**src/rtl/poker_pkg.sv**
```systemverilog
// Shared types and defaults for the poker player-input receiver.
// FSM state encoding, default field widths and the action code table.
package poker_pkg;

  localparam int DEFAULT_ACTION_W = 3;
  localparam int DEFAULT_MONEY_W  = 8;
  localparam int TIMEOUT_CNT_W    = 16;

  typedef enum logic [1:0] {
    IDLE      = 2'd0,
    REQUEST   = 2'd1,
    ACCEPT    = 2'd2,
    WAIT_DROP = 2'd3
  } rx_state_t;

  // Action codes carried in each player's ACTION_W slice (default width)
  typedef enum logic [2:0] {
    ACT_FOLD   = 3'd0,
    ACT_CHECK  = 3'd1,
    ACT_CALL   = 3'd2,
    ACT_RAISE  = 3'd3,
    ACT_ALL_IN = 3'd4
  } action_t;

endpackage

```
**src/rtl/multi_player_input_rx_if.sv**
```systemverilog
// Bus bundle between the game controller and the per-player input channels.
// The slave modport is the receiver's view; master is the environment's view.
interface multi_player_input_rx_if
  import poker_pkg::*;
#(
  parameter int NUM_PLAYERS = 4,
  parameter int ACTION_W    = DEFAULT_ACTION_W,
  parameter int MONEY_W     = DEFAULT_MONEY_W
);
  localparam int SEL_W = $clog2(NUM_PLAYERS);

  logic                            get_player_input;
  logic [SEL_W-1:0]                player_sel;
  logic [NUM_PLAYERS*ACTION_W-1:0] players_input;
  logic [NUM_PLAYERS*MONEY_W-1:0]  players_money;
  logic [NUM_PLAYERS-1:0]          valid_input;
  logic [NUM_PLAYERS-1:0]          request_input;
  logic [NUM_PLAYERS-1:0]          accepted_input;
  logic [ACTION_W-1:0]             accepted_players_input;
  logic [MONEY_W-1:0]              accepted_players_money;
  logic [SEL_W-1:0]                accepted_player_id;
  logic                            done;
  logic                            timed_out;

  modport slave (
    input  get_player_input, player_sel, players_input, players_money, valid_input,
    output request_input, accepted_input, accepted_players_input,
           accepted_players_money, accepted_player_id, done, timed_out
  );

  modport master (
    output get_player_input, player_sel, players_input, players_money, valid_input,
    input  request_input, accepted_input, accepted_players_input,
           accepted_players_money, accepted_player_id, done, timed_out
  );

endinterface

```
**src/rtl/input_timeout_ctr.sv**
```systemverilog
// REQUEST dwell counter: cleared on entry, counts each REQUEST cycle and
// flags the last permitted cycle so the FSM can abandon the request.
module input_timeout_ctr
  import poker_pkg::*;
#(
  parameter int TIMEOUT_CYC = 255
) (
  input  logic clk,
  input  logic rst,
  input  logic clear,
  input  logic en,
  output logic expire
);
  logic [TIMEOUT_CNT_W-1:0] cnt_q, cnt_d;

  always_comb begin
    cnt_d = cnt_q;
    if (clear) begin
      cnt_d = '0;
    end else if (en) begin
      cnt_d = cnt_q + 1'b1;
    end
  end

  always_ff @(posedge clk or posedge rst) begin
    if (rst) begin
      cnt_q <= '0;
    end else begin
      cnt_q <= cnt_d;
    end
  end

  // cnt_q counts completed REQUEST cycles, so TIMEOUT_CYC-1 marks the final one
  assign expire = en && (cnt_q == TIMEOUT_CNT_W'(TIMEOUT_CYC - 1));

endmodule

```
**src/rtl/multi_player_input_rx.sv**
```systemverilog
// Requests one action/bet from a selected player and captures it on valid.
// Optional REQUEST timeout is enabled by defining INPUT_TIMEOUT_EN.
module multi_player_input_rx
  import poker_pkg::*;
#(
  parameter int NUM_PLAYERS = 4,
  parameter int ACTION_W    = DEFAULT_ACTION_W,
  parameter int MONEY_W     = DEFAULT_MONEY_W,
  parameter int TIMEOUT_CYC = 255
) (
  input logic                    clk,
  input logic                    rst,
  multi_player_input_rx_if.slave bus
);
  localparam int SEL_W = $clog2(NUM_PLAYERS);
  localparam logic [SEL_W:0] NUM_P = (SEL_W + 1)'(NUM_PLAYERS);

  if (NUM_PLAYERS < 2 || NUM_PLAYERS > 8 || TIMEOUT_CYC < 2 || TIMEOUT_CYC > 65535) begin : g_bad_param
    $error("multi_player_input_rx: parameter out of range");
  end

  rx_state_t           state_q, state_d;
  logic [SEL_W-1:0]    cur_sel_q, cur_sel_d;
  logic [ACTION_W-1:0] acc_action_q, acc_action_d;
  logic [MONEY_W-1:0]  acc_money_q, acc_money_d;
  logic [SEL_W-1:0]    acc_id_q, acc_id_d;
  logic                req_entry;
  logic                sel_valid;
  logic                timeout_hit;
  logic                tmo_expire;

  assign sel_valid = bus.valid_input[cur_sel_q];

  always_comb begin
    state_d      = state_q;
    cur_sel_d    = cur_sel_q;
    acc_action_d = acc_action_q;
    acc_money_d  = acc_money_q;
    acc_id_d     = acc_id_q;
    req_entry    = 1'b0;
    timeout_hit  = 1'b0;
    case (state_q)
      IDLE: begin
        if (bus.get_player_input && ({1'b0, bus.player_sel} < NUM_P)) begin
          req_entry = 1'b1;
          cur_sel_d = bus.player_sel;
          state_d   = REQUEST;
        end
      end
      REQUEST: begin
        // Capture takes priority over an expiring timeout on the same edge
        if (sel_valid) begin
          acc_action_d = bus.players_input[int'(cur_sel_q)*ACTION_W +: ACTION_W];
          acc_money_d  = bus.players_money[int'(cur_sel_q)*MONEY_W +: MONEY_W];
          acc_id_d     = cur_sel_q;
          state_d      = ACCEPT;
        end else if (tmo_expire) begin
          timeout_hit = 1'b1;
          state_d     = IDLE;
        end
      end
      ACCEPT:    state_d = sel_valid ? WAIT_DROP : IDLE;
      WAIT_DROP: if (!sel_valid) state_d = IDLE;
      default:   state_d = IDLE;
    endcase
  end

  always_ff @(posedge clk or posedge rst) begin
    if (rst) begin
      state_q      <= IDLE;
      cur_sel_q    <= '0;
      acc_action_q <= '0;
      acc_money_q  <= '0;
      acc_id_q     <= '0;
    end else begin
      state_q      <= state_d;
      cur_sel_q    <= cur_sel_d;
      acc_action_q <= acc_action_d;
      acc_money_q  <= acc_money_d;
      acc_id_q     <= acc_id_d;
    end
  end

`ifdef INPUT_TIMEOUT_EN
  logic timed_out_q, timed_out_d;

  input_timeout_ctr #(
    .TIMEOUT_CYC (TIMEOUT_CYC)
  ) u_timeout_ctr (
    .clk    (clk),
    .rst    (rst),
    .clear  (req_entry),
    .en     (state_q == REQUEST),
    .expire (tmo_expire)
  );

  always_comb begin
    timed_out_d = timeout_hit;
  end

  always_ff @(posedge clk or posedge rst) begin
    if (rst) begin
      timed_out_q <= 1'b0;
    end else begin
      timed_out_q <= timed_out_d;
    end
  end

  assign bus.timed_out = timed_out_q;
`else
  assign tmo_expire    = 1'b0;
  assign bus.timed_out = 1'b0;
`endif

  for (genvar gi = 0; gi < NUM_PLAYERS; gi++) begin : g_onehot
    assign bus.request_input[gi]  = (state_q == REQUEST) && (cur_sel_q == SEL_W'(gi));
    assign bus.accepted_input[gi] = ((state_q == ACCEPT) || (state_q == WAIT_DROP)) &&
                                    (cur_sel_q == SEL_W'(gi));
  end

  assign bus.done                   = (state_q == ACCEPT);
  assign bus.accepted_players_input = acc_action_q;
  assign bus.accepted_players_money = acc_money_q;
  assign bus.accepted_player_id     = acc_id_q;

  // Only consumed by the timeout counter when it is built in
  logic unused_ok;
  assign unused_ok = req_entry | timeout_hit;

endmodule
```
**src/flat_wrapper.sv**
```systemverilog
// flat-port wrapper written by rule: the top's interface ports become plain ports
module multi_player_input_rx_flat import poker_pkg::*;
#(
  parameter int NUM_PLAYERS = 4,
  parameter int ACTION_W    = DEFAULT_ACTION_W,
  parameter int MONEY_W     = DEFAULT_MONEY_W,
  parameter int TIMEOUT_CYC = 255
)
  (clk, rst, bus_get_player_input, bus_player_sel, bus_players_input, bus_players_money, bus_valid_input, bus_request_input, bus_accepted_input, bus_accepted_players_input, bus_accepted_players_money, bus_accepted_player_id, bus_done, bus_timed_out);
  multi_player_input_rx_if #(.NUM_PLAYERS(NUM_PLAYERS), .ACTION_W(ACTION_W), .MONEY_W(MONEY_W)) bus_i ();
  input logic clk;
  input logic rst;
  input wire logic [$bits(bus_i.get_player_input)-1:0] bus_get_player_input;
  input wire logic [$bits(bus_i.player_sel)-1:0] bus_player_sel;
  input wire logic [$bits(bus_i.players_input)-1:0] bus_players_input;
  input wire logic [$bits(bus_i.players_money)-1:0] bus_players_money;
  input wire logic [$bits(bus_i.valid_input)-1:0] bus_valid_input;
  output wire logic [$bits(bus_i.request_input)-1:0] bus_request_input;
  output wire logic [$bits(bus_i.accepted_input)-1:0] bus_accepted_input;
  output wire logic [$bits(bus_i.accepted_players_input)-1:0] bus_accepted_players_input;
  output wire logic [$bits(bus_i.accepted_players_money)-1:0] bus_accepted_players_money;
  output wire logic [$bits(bus_i.accepted_player_id)-1:0] bus_accepted_player_id;
  output wire logic [$bits(bus_i.done)-1:0] bus_done;
  output wire logic [$bits(bus_i.timed_out)-1:0] bus_timed_out;
  assign bus_i.get_player_input = bus_get_player_input;
  assign bus_i.player_sel = bus_player_sel;
  assign bus_i.players_input = bus_players_input;
  assign bus_i.players_money = bus_players_money;
  assign bus_i.valid_input = bus_valid_input;
  assign bus_request_input = bus_i.request_input;
  assign bus_accepted_input = bus_i.accepted_input;
  assign bus_accepted_players_input = bus_i.accepted_players_input;
  assign bus_accepted_players_money = bus_i.accepted_players_money;
  assign bus_accepted_player_id = bus_i.accepted_player_id;
  assign bus_done = bus_i.done;
  assign bus_timed_out = bus_i.timed_out;
  multi_player_input_rx #(.NUM_PLAYERS(NUM_PLAYERS), .ACTION_W(ACTION_W), .MONEY_W(MONEY_W), .TIMEOUT_CYC(TIMEOUT_CYC)) u_core (.clk(clk), .rst(rst), .bus(bus_i));
endmodule
```
**config.mk**
```make
export PLATFORM = ihp-sg13g2
export DESIGN_NAME = multi_player_input_rx_flat
export DESIGN_NICKNAME = d
export VERILOG_FILES = /design/src/rtl/poker_pkg.sv /design/src/rtl/multi_player_input_rx_if.sv /design/src/rtl/input_timeout_ctr.sv /design/src/rtl/multi_player_input_rx.sv /design/src/flat_wrapper.sv
export SDC_FILE = /design/constraint.sdc
export NUM_CORES = 1
export LEC_CHECK = 0
export BUFFER_PORTS_ARGS = -buffer_cell sg13g2_buf_2
export CAP_MARGIN = 15
export CORE_MARGIN = 20
export CORE_UTILIZATION = 47
export CTS_CLUSTER_SIZE = 5
export DETAILED_ROUTE_END_ITERATION = 12
export PLACE_DENSITY = 0.9
export SYNTH_ARGS = -nofsm -noshare
export SYNTH_HDL_FRONTEND = slang
export SYNTH_SLANG_ARGS = --single-unit
```
**constraint.sdc**
```tcl
create_clock -name clk -period 2.8 [get_ports clk]
set_input_delay 0.56 -clock clk [delete_from_list [all_inputs] [get_ports clk]]
set_output_delay 0.56 -clock clk [all_outputs]
set_load 0.02 [all_outputs]
```
==> qor.yml, run 1 <==
rr_endpoint: "u_core.bus.accepted_players_money[3]"
final.setup.tns_ps: 0
clk_latency_ps: 190
die_w_um: 103
tightestPinTransition_ps: 306
areaGrowthSynthToFinish_pct: 36.5
drt_wl_total_um: 5370
grt_pass1_vias: 983
crit_path_start_kind: "flop"
drv_fanout: 0
tap_cells: 0
instances_no_fill: 164
critical_path_class: "reg -> out"
drt_pass1_iterations: 4
dp_cells: 156
hold_start: "u_core.bus.accepted_player_id[0]"
syn_inst: 80
grt_antenna_before_repair: 0
core_um2: 3800
initial_utilization_pct: 49.8
avgViaCountPerCell: 5.65
io_buffers: 74
ys_ff_latch: 17
rsz0062_at_grt: "false"
synth_warnings: 1
vias: 926
holdPathStages: 2
place_congestion: 0.608
maxCapViolCount: 0
numClockSinks: 17
path_clk_slew_ps: 60
synth.distinct_cells: 17
ctsResizeCount: 0
finalPower_w: 0.00132
synth_area_um2: 1890
grt_pass1_wl_um: 7860
crit_start: "u_core.cur_sel_q[0]"
outcome: "finished, final reports clean"
reg2reg_from: "u_core.cur_sel_q[1]"
crit_fanout: 8
setup_ws_ps: 1290
power.density_nw_per_um2: 512
cts_setup_buffers: 0
hold_path_end: "u_core.bus.accepted_player_id[0]"
pre_cts_slack_ps: 1240
hold_class: "reg -> reg"
fillers: 182
cts_tree: "built"
finalMaxSlewViolations: 0
postSynthAreaPerCell_um2: 23.7
end_kind: "primary output"
nNetsFinal: 216
place_hpwl_um: 4670
design_area_um2: 2590
num_io_pins: 76
ys_seq_area_share_pct: 44.0
row_count: 16
leakagePower_nw: 95.6
fmax_ghz: 0.662
drt_iter0_markers: 39
ant_nets: 0
grt_start_max_net_pins: 9
die_y_um: 103
clockBufferDepth: 2
hold_viol: 0
place_area_um2: 2520
track_usage_pct: 7.16
ir_worst_vdd_mv: 1.23
cts_max_level: 2
cts_buffers: 5
worstPathArrival_ps: 950
drive_above_1_share_pct: 48.8
overflow: 0
holdBufCountCts: 0
die_area_um2: 10700
min_period_over_period_pct: 53.9
max-slew-margin-rel_pct: 87.8
rr_worst_depth: 4
skew_ps: 5.62
cp_data_required_time_ps: 2240
cts-root-buf: "buf_2"
drc_errors: 0
r2r_setup_slack_ps: 1470
synth_nets: 133
wire_per_inst_um: 32.8
antenna_cells: 0
setup_viol: 0
fin_crit_ps: 1510
==> logic make-up after synthesis <==
family          Yosys count  share of synthesized area [%]
simple gates             22                           9.67
buf+inv                   9                           6.13
flops                    17                           44.0
compound gates            3                           1.44
mux                      28                           38.4
other cells               1                          0.383
==> per-stage QoR <==
| stage | hold slack (ps) | utilization (%) |
|---|---|---|
| after global placement | 280 | 66.4 |
| after detailed placement | 283 | 66.4 |
| after CTS | 298 | 68.0 |
| final | 292 | 68.0 |
| after floorplan | 295 | - |
| after global routing | 320 | 68.0 |
==> worst max-delay path by stage <==
stage / end
3_3_place_gp: u_core.bus.accepted_players_money[5]
5_1_grt: bus_accepted_input[1]
3_5_place_dp: u_core.bus.accepted_players_money[1]
4_1_cts: bus_accepted_input[1]
6_report: bus_request_input[3]
2_1_floorplan: bus_accepted_input[2]
==> cells in the final DEF, fill, tap and decap left out <==
cell and count:
buf_1 8, buf_2 79, dfrbpq_1 17, inv_1 6
mux2_1 17, mux4_1 11, nand2_1 6, nand2_2 1
nand3_1 1, nand3b_1 1, nor2_1 6, nor2b_1 3
nor3_1 4, o21ai_1 3, tielo 1
==> cell type report <==
| type | instances | area [µm²] | area share, % |
|---|---|---|---|
| tie cells | 1 | 7.26 | 0.281 |
| multi-input cells | 53 | 938 | 36.3 |
| flip-flops and latches | 17 | 833 | 32.2 |
| repair buffers | 82 | 729 | 28.2 |
| clock inverters | 3 | 16.3 | 0.632 |
| clock buffers | 5 | 45.4 | 1.75 |
| inverters | 3 | 16.3 | 0.632 |
==> Yosys cell counts (all sizes together) <==
cell type	number	area [µm²]
mux4	11	419
nand3b	1	12.7
tielo	1	7.26
o21ai	3	27.2
mux2	17	308
buf	6	99.8
nand2	7	54.4
nor3	4	36.3
inv	3	16.3
nor2b	3	27.2
nand3	1	9.07
dfrbpq	17	833
nor2	6	43.5
==> sequential cells by signal (all words and copies together) (netlist names) <==
register                           count
u_core.bus.accepted_players_money      8
u_core.bus.accepted_players_input      3
u_core.bus.accepted_player_id          2
u_core.cur_sel_q                       2
u_core.state_q                         2
==> layer usage <==
metal	GRT usage, %	wire, µm	part of all wire [%]	vias up
Metal1	-	-	-	487
Metal2	20.7	3250	61	425
Metal3	9.49	2070	38	14
Metal4	0	54	1.0	0
Metal5	0	0	0	-
==> report_power, final <==
group          switching, W  internal (W)   total, W
combinational      0.000295      0.000369   0.000664
clock             0.0000547     0.0000386  0.0000934
sequential        0.0000654      0.000501   0.000567
==> critical path, stage by stage, from the launching register on <==
cell,delay (ps)
dfrbpq_1,290
buf_1,200
nand2_1,90
nor2_1,70
buf_2,110
Power figures use the tool's default switching activity.
==> inputs of run 2 (changes only) <==
ABC_AREA = 1   (was default)
CORE_ASPECT_RATIO = 1.1   (was default)
CORE_UTILIZATION = 41   (was 47)
PLACE_DENSITY = 0.81   (was 0.9)
clock period = 1.3 ns   (was 2.8 ns; I/O delays follow)
==> run 2 against run 1 <==
Effect of this change:
- cell count up 50%
- non-clock buffer count up 5
- worst setup slack worse by 1200 ps
- total power up 94%
- area after synthesis up 8.5%
- count of clock-buffer cells in the layout unchanged
- wire length up 0.60%
- clock skew down 2.3 ps
- clock power up 110%
- worst hold slack worse by 18 ps
- combinational power up 85%
- critical path type unchanged
- largest power group unchanged
==> qor.yml, run 2 <==
tap_cells: 0
place_congestion: 0.615
crit_chain: "nand2_2 -> buf_1 -> nor2_1 -> buf_2"
synth_warnings: 1
wire_per_inst_um: 22.0
hold_viol: 0
cts_buffers: 5
ys_top_cells_by_count: "nand2_1, dfrbpq_1, nor2_1, nor2b_1, a21oi_1"
num_io_pins: 76
grt_pass1_wl_um: 8190
clockBufferDepth: 2
max-slew-margin-rel_pct: 91.9
critical_path_class: "reg -> out"
finalMaxSlewViolations: 0
synthMostInstantiatedCell: "nand2_1"
place_hpwl_um: 4640
cp_data_required_time_ps: 1040
ys_seq_area_share_pct: 40.5
instances_no_fill: 246
ir_worst_vdd_mv: 18.1
multi_input_area_um2: 1030
initial_utilization_pct: 45.0
antenna_cells: 0
row_count: 18
final.setup.tns_ps: 0
worstPathArrival_ps: 940
critPathBufInv: 2
drt_pass1_iterations: 4
grt_antenna_before_repair: 0
grt_pass1_vias: 1276
ys.flop_type: "dfrbpq_1"
dr_wl_metal4_um: 44
die_w_um: 108
slowest_delay_ps: 240
power.density_nw_per_um2: 932
routed-wl-metal3_um: 2500
die_area_um2: 12300
ant_nets: 0
synth.largest_area_cell: "dfrbpq_1"
critical-path-top-delay-family: "buffers and inverters"
crit_path_start_kind: "flop"
grt_start_max_net_pins: 9
drt_iter0_markers: 49
largest_reg_flops: 8
crit_fanout: 8
vias: 1208
overflow: 0
fmax_ghz: 0.834
tightestPinTransition_ps: 204
end_kind: "primary output"
setup_viol: 0
final_common_cell: "buf_2"
skew_ps: 3.28
drc_errors: 0
dp_cells: 238
numClockSinks: 17
path_clk_slew_ps: 50
rsz0062_at_grt: "false"
maxCapViolCount: 0
synth_area_um2: 2060
io_buffers: 74
clk_latency_ps: 180
synth.distinct_cells: 18
cts_max_level: 2
leakagePower_nw: 126
cts_tree: "built"
outcome: "finished, final reports clean"
synth_top_cell_area_share_pct: 40.5
avgViaCountPerCell: 4.91
crit_path_top_delay_cell: "dfrbpq_1"
min_period_over_period_pct: 92.3
drt_wl_total_um: 5410
synthTopCellsByArea: "dfrbpq_1, nand2_1, nor2b_1"
most-common-layout-cells: "buf_2, nand2_1, dfrbpq_1"
nNetsFinal: 298
track_usage_pct: 6.34
drv_fanout: 0
drive_above_1_share_pct: 35.4
wl_metal2_um: 2870
core_um2: 4570
synth_nets: 213
fillers: 270
ys_ff_latch: 17
hold_class: "in -> reg"
die_y_um: 114
fin_crit_ps: 1200
syn_inst: 160
regArea_um2: 833
cts-root-buf: "buf_2"
areaGrowthSynthToFinish_pct: 34.1
postSynthAreaPerCell_um2: 12.8
run 2: changes by cell type after synthesis, sizes merged:
| cell | change |
|---|---|
| nand2 | +53 |
| o21ai | -3 |
| buf | +3 |
| nor2 | +13 |
| inv | +5 |
| a21oi | +14 |
| nor3 | -3 |
| nand3 | +3 |
| nor2b | +12 |
| mux2 | -17 |
| mux4 | -11 |
| a22oi | +11 |
run 2: metal layers:
| layer | part of all wire [%] | global-route usage (%) |
|---|---|---|
| Metal2 | 53 | 15.6 |
| Metal3 | 46 | 10.4 |
| Metal4 | 0.81 | 0 |
| Metal5 | 0 | 0 |
run 2: stage by stage:
stage | utilization (%) | power [W] | setup slack (ps) | hold slack (ps) | instance area [µm²]
after global placement | 58.9 | 0.00237 | 187 | 281 | 2690
after detailed placement | 58.9 | 0.00238 | 154 | 278 | 2690
final | 60.3 | 0.00257 | 100 | 274 | 2760
after CTS | 60.2 | 0.00258 | 94.8 | 261 | 2750
after global routing | 60.3 | 0.00278 | 1.67 | 255 | 2760
after floorplan | - | 0.00204 | 382 | 314 | 2060
run 2: cell type report:
class	count	area share, %
multi-input combinational	125	37.5
sequential	17	30.2
timing repair buffer	87	27.8
inverter	8	1.97
clock buffer	5	1.65
clock inverter	3	0.592
tie	1	0.263
run 2: timing repair:
action | in CTS | in global routing
endpoints found under the setup margin | 0 | 2
hold buffers | 0 | 0
resized for setup | 0 | 1
setup buffers | 0 | 0
run 2: final timing paths:
kind                                             startpoint                                    to  slack (ps)  cells past startpoint
max in group asynchronous                               rst                     u_core.state_q[1]         630                      3
min reg2reg                u_core.bus.accepted_player_id[1]      u_core.bus.accepted_player_id[1]         290                      2
max                                     u_core.cur_sel_q[1]                  bus_request_input[3]         100                      4
min                                       bus_player_sel[0]                   u_core.cur_sel_q[0]         270                      3
max reg2reg                             u_core.cur_sel_q[0]  u_core.bus.accepted_players_money[7]         140                      9
min in group asynchronous                               rst  u_core.bus.accepted_players_input[1]         390                      2
run 2: logic make-up after synthesis:
group	synth area share (%)
buffers and inverters	8.92
flip-flops	40.5
other	0.353
AO/OA/AOI/OAI	12.0
AND/OR/NAND/NOR	38.2
run 2: tightest hold or removal path, delay by kind of cell:
kind / cells / cell delay [ps]
buf+inv: 1 / 60
simple gates: 1 / 60
compound gates: 1 / 50
run 2: where the power goes:
part,internal (W),switching (W)
Sequential,0.00105,0.0000892
Clock,0.0000831,0.000113
Combinational,0.000462,0.000771
Total,0.00159,0.000973
==> inputs of run 3 (changes only) <==
CORE_ASPECT_RATIO = default   (was 1.1)
==> run 3 against run 2 <==
Effect of this change:
- count of clock-buffer cells in the layout unchanged
- total power increased by 2.6%
- worst setup slack better by 37 ps
- sequential power about the same
- cell count decreased by 0.41%
- register-to-register slack barely moved
- maximum frequency up 3.1%
- design area increased by 0.72%
- critical path depth rose by 5
- clock power increased by 37%
- highest routed layer unchanged
- largest power group unchanged
- flip-flop and latch count stayed put
==> qor.yml, run 3 (synthesized netlist as in run 2, its figures left out) <==
slowest_delay_ps: 270
hold_viol: 0
crit_fanout: 8
path_clk_slew_ps: 40
skew_ps: 5.57
crit_path_start_kind: "flop"
cts_setup_buffers: 0
cp_data_required_time_ps: 1370
largest_reg_flops: 8
worstPathArrival_ps: 1230
final.setup.tns_ps: 0
wire_per_inst_um: 21.9
ctsResizeCount: 0
crit_top_cell: "nand2_1"
hold_class: "in -> reg"
cts-root-buf: "buf_4"
die_area_um2: 12300
cts_max_level: 2
critical_path_class: "reg -> reg"
rsz0062_at_grt: "false"
cts_tree: "built"
areaGrowthSynthToFinish_pct: 35.0
maxCapViolCount: 0
initial_utilization_pct: 42.8
die_w_um: 111
fmax_ghz: 0.860
die_y_um: 111
fin_crit_ps: 1160
grt_pass1_vias: 1282
drc_errors: 0
tightestPinTransition_ps: 284
grt_pass1_wl_um: 8100
outcome: "finished, final reports clean"
core_um2: 4800
drt_iter0_markers: 38
row_count: 18
min_period_over_period_pct: 89.5
finalMaxSlewViolations: 0
design_area_um2: 2780
crit_path_top_delay_cell: "dfrbpq_1"
drt_pass1_iterations: 4
place_hpwl_um: 4610
grt_start_max_net_pins: 9
drt_wl_total_um: 5360
ir_worst_vdd_mv: 12.2
io_buffers: 74
drive_above_1_share_pct: 35.5
setup_viol: 0
leakagePower_nw: 137
clk_latency_ps: 190
most-common-layout-cells: "buf_2, nand2_1, nor2_1, dfrbpq_1, nor2b_1"
grt_antenna_before_repair: 0
drv_fanout: 0
power.density_nw_per_um2: 949
end_kind: "flop"
ant_nets: 0
antenna_cells: 0
place_area_um2: 2690
numClockSinks: 17
max-slew-margin-rel_pct: 88.7
avgViaCountPerCell: 4.97
nNetsFinal: 297
track_usage_pct: 6.14
tap_cells: 0
holdBufCountCts: 0
place_congestion: 0.547
cts_buffers: 5
crit_chain: "buf_1 -> nand2_1 -> nor2b_1 -> nor2_1 -> nand2_1 -> nand2_2 -> buf_1 -> nand2_1 -> nand2_1"
clockBufferDepth: 2
num_io_pins: 76
final_common_cell: "buf_2"
overflow: 0
vias: 1218
-- run 3: changes by cell type in the layout (fill, tap and decap cells not counted), sizes merged --
| cell | delta |
|---|---|
| buf | -1 |
-- run 3: layout make-up --
type	instances	area (µm²)
tie cells	1	7.26
repair buffers	86	758
fillers	300	2020
clock buffers	5	72.6
inverters	8	54.4
flip-flops and latches	17	835
multi-input cells	125	1030
clock inverters	3	16.3
-- run 3: path summary, 6_finish.rpt --
kind	slack, ps	end	startpoint	cells past startpoint
setup / recovery	140	u_core.bus.accepted_players_money[2]	u_core.cur_sel_q[1]	9
hold / removal	250	u_core.cur_sel_q[1]	bus_player_sel[1]	3
max in group asynchronous	640	u_core.bus.accepted_players_input[1]	rst	3
min in group asynchronous	400	u_core.bus.accepted_players_input[0]	rst	2
setup reg to reg	140	u_core.bus.accepted_players_money[2]	u_core.cur_sel_q[1]	9
hold reg to reg	290	u_core.bus.accepted_players_money[1]	u_core.bus.accepted_players_money[1]	2
-- run 3: power by group --
group | switching [W] | internal (W)
combinational | 0.000751 | 0.000457
clock | 0.000121 | 0.000148
sequential | 0.000101 | 0.00106
-- run 3: per-stage QoR --
stage	setup slack, ps	cells	utilization (%)	hold WS (ps)	power (W)
3_3_place_gp	158	237	55.9	275	0.00237
2_1_floorplan	382	160	-	314	0.00204
5_1_grt	4.77	245	57.8	271	0.00285
3_5_place_dp	122	237	55.9	277	0.00238
6_report	137	245	57.8	255	0.00263
4_1_cts	112	245	57.8	252	0.00266
-- run 3: worst max-delay path: cells and delay by family, from the launching register on --
family        cells  cell delay (ps)
simple gates      7              480
buf+inv           2              300
flops             1              270
-- run 3: routing by layer --
layer	up-vias	routed length, µm	global-route usage, %
Metal3	10	2250	9.12
Metal4	0	31	0
Metal2	517	3090	16.4
Metal5	-	0	0
Metal1	691	-	-
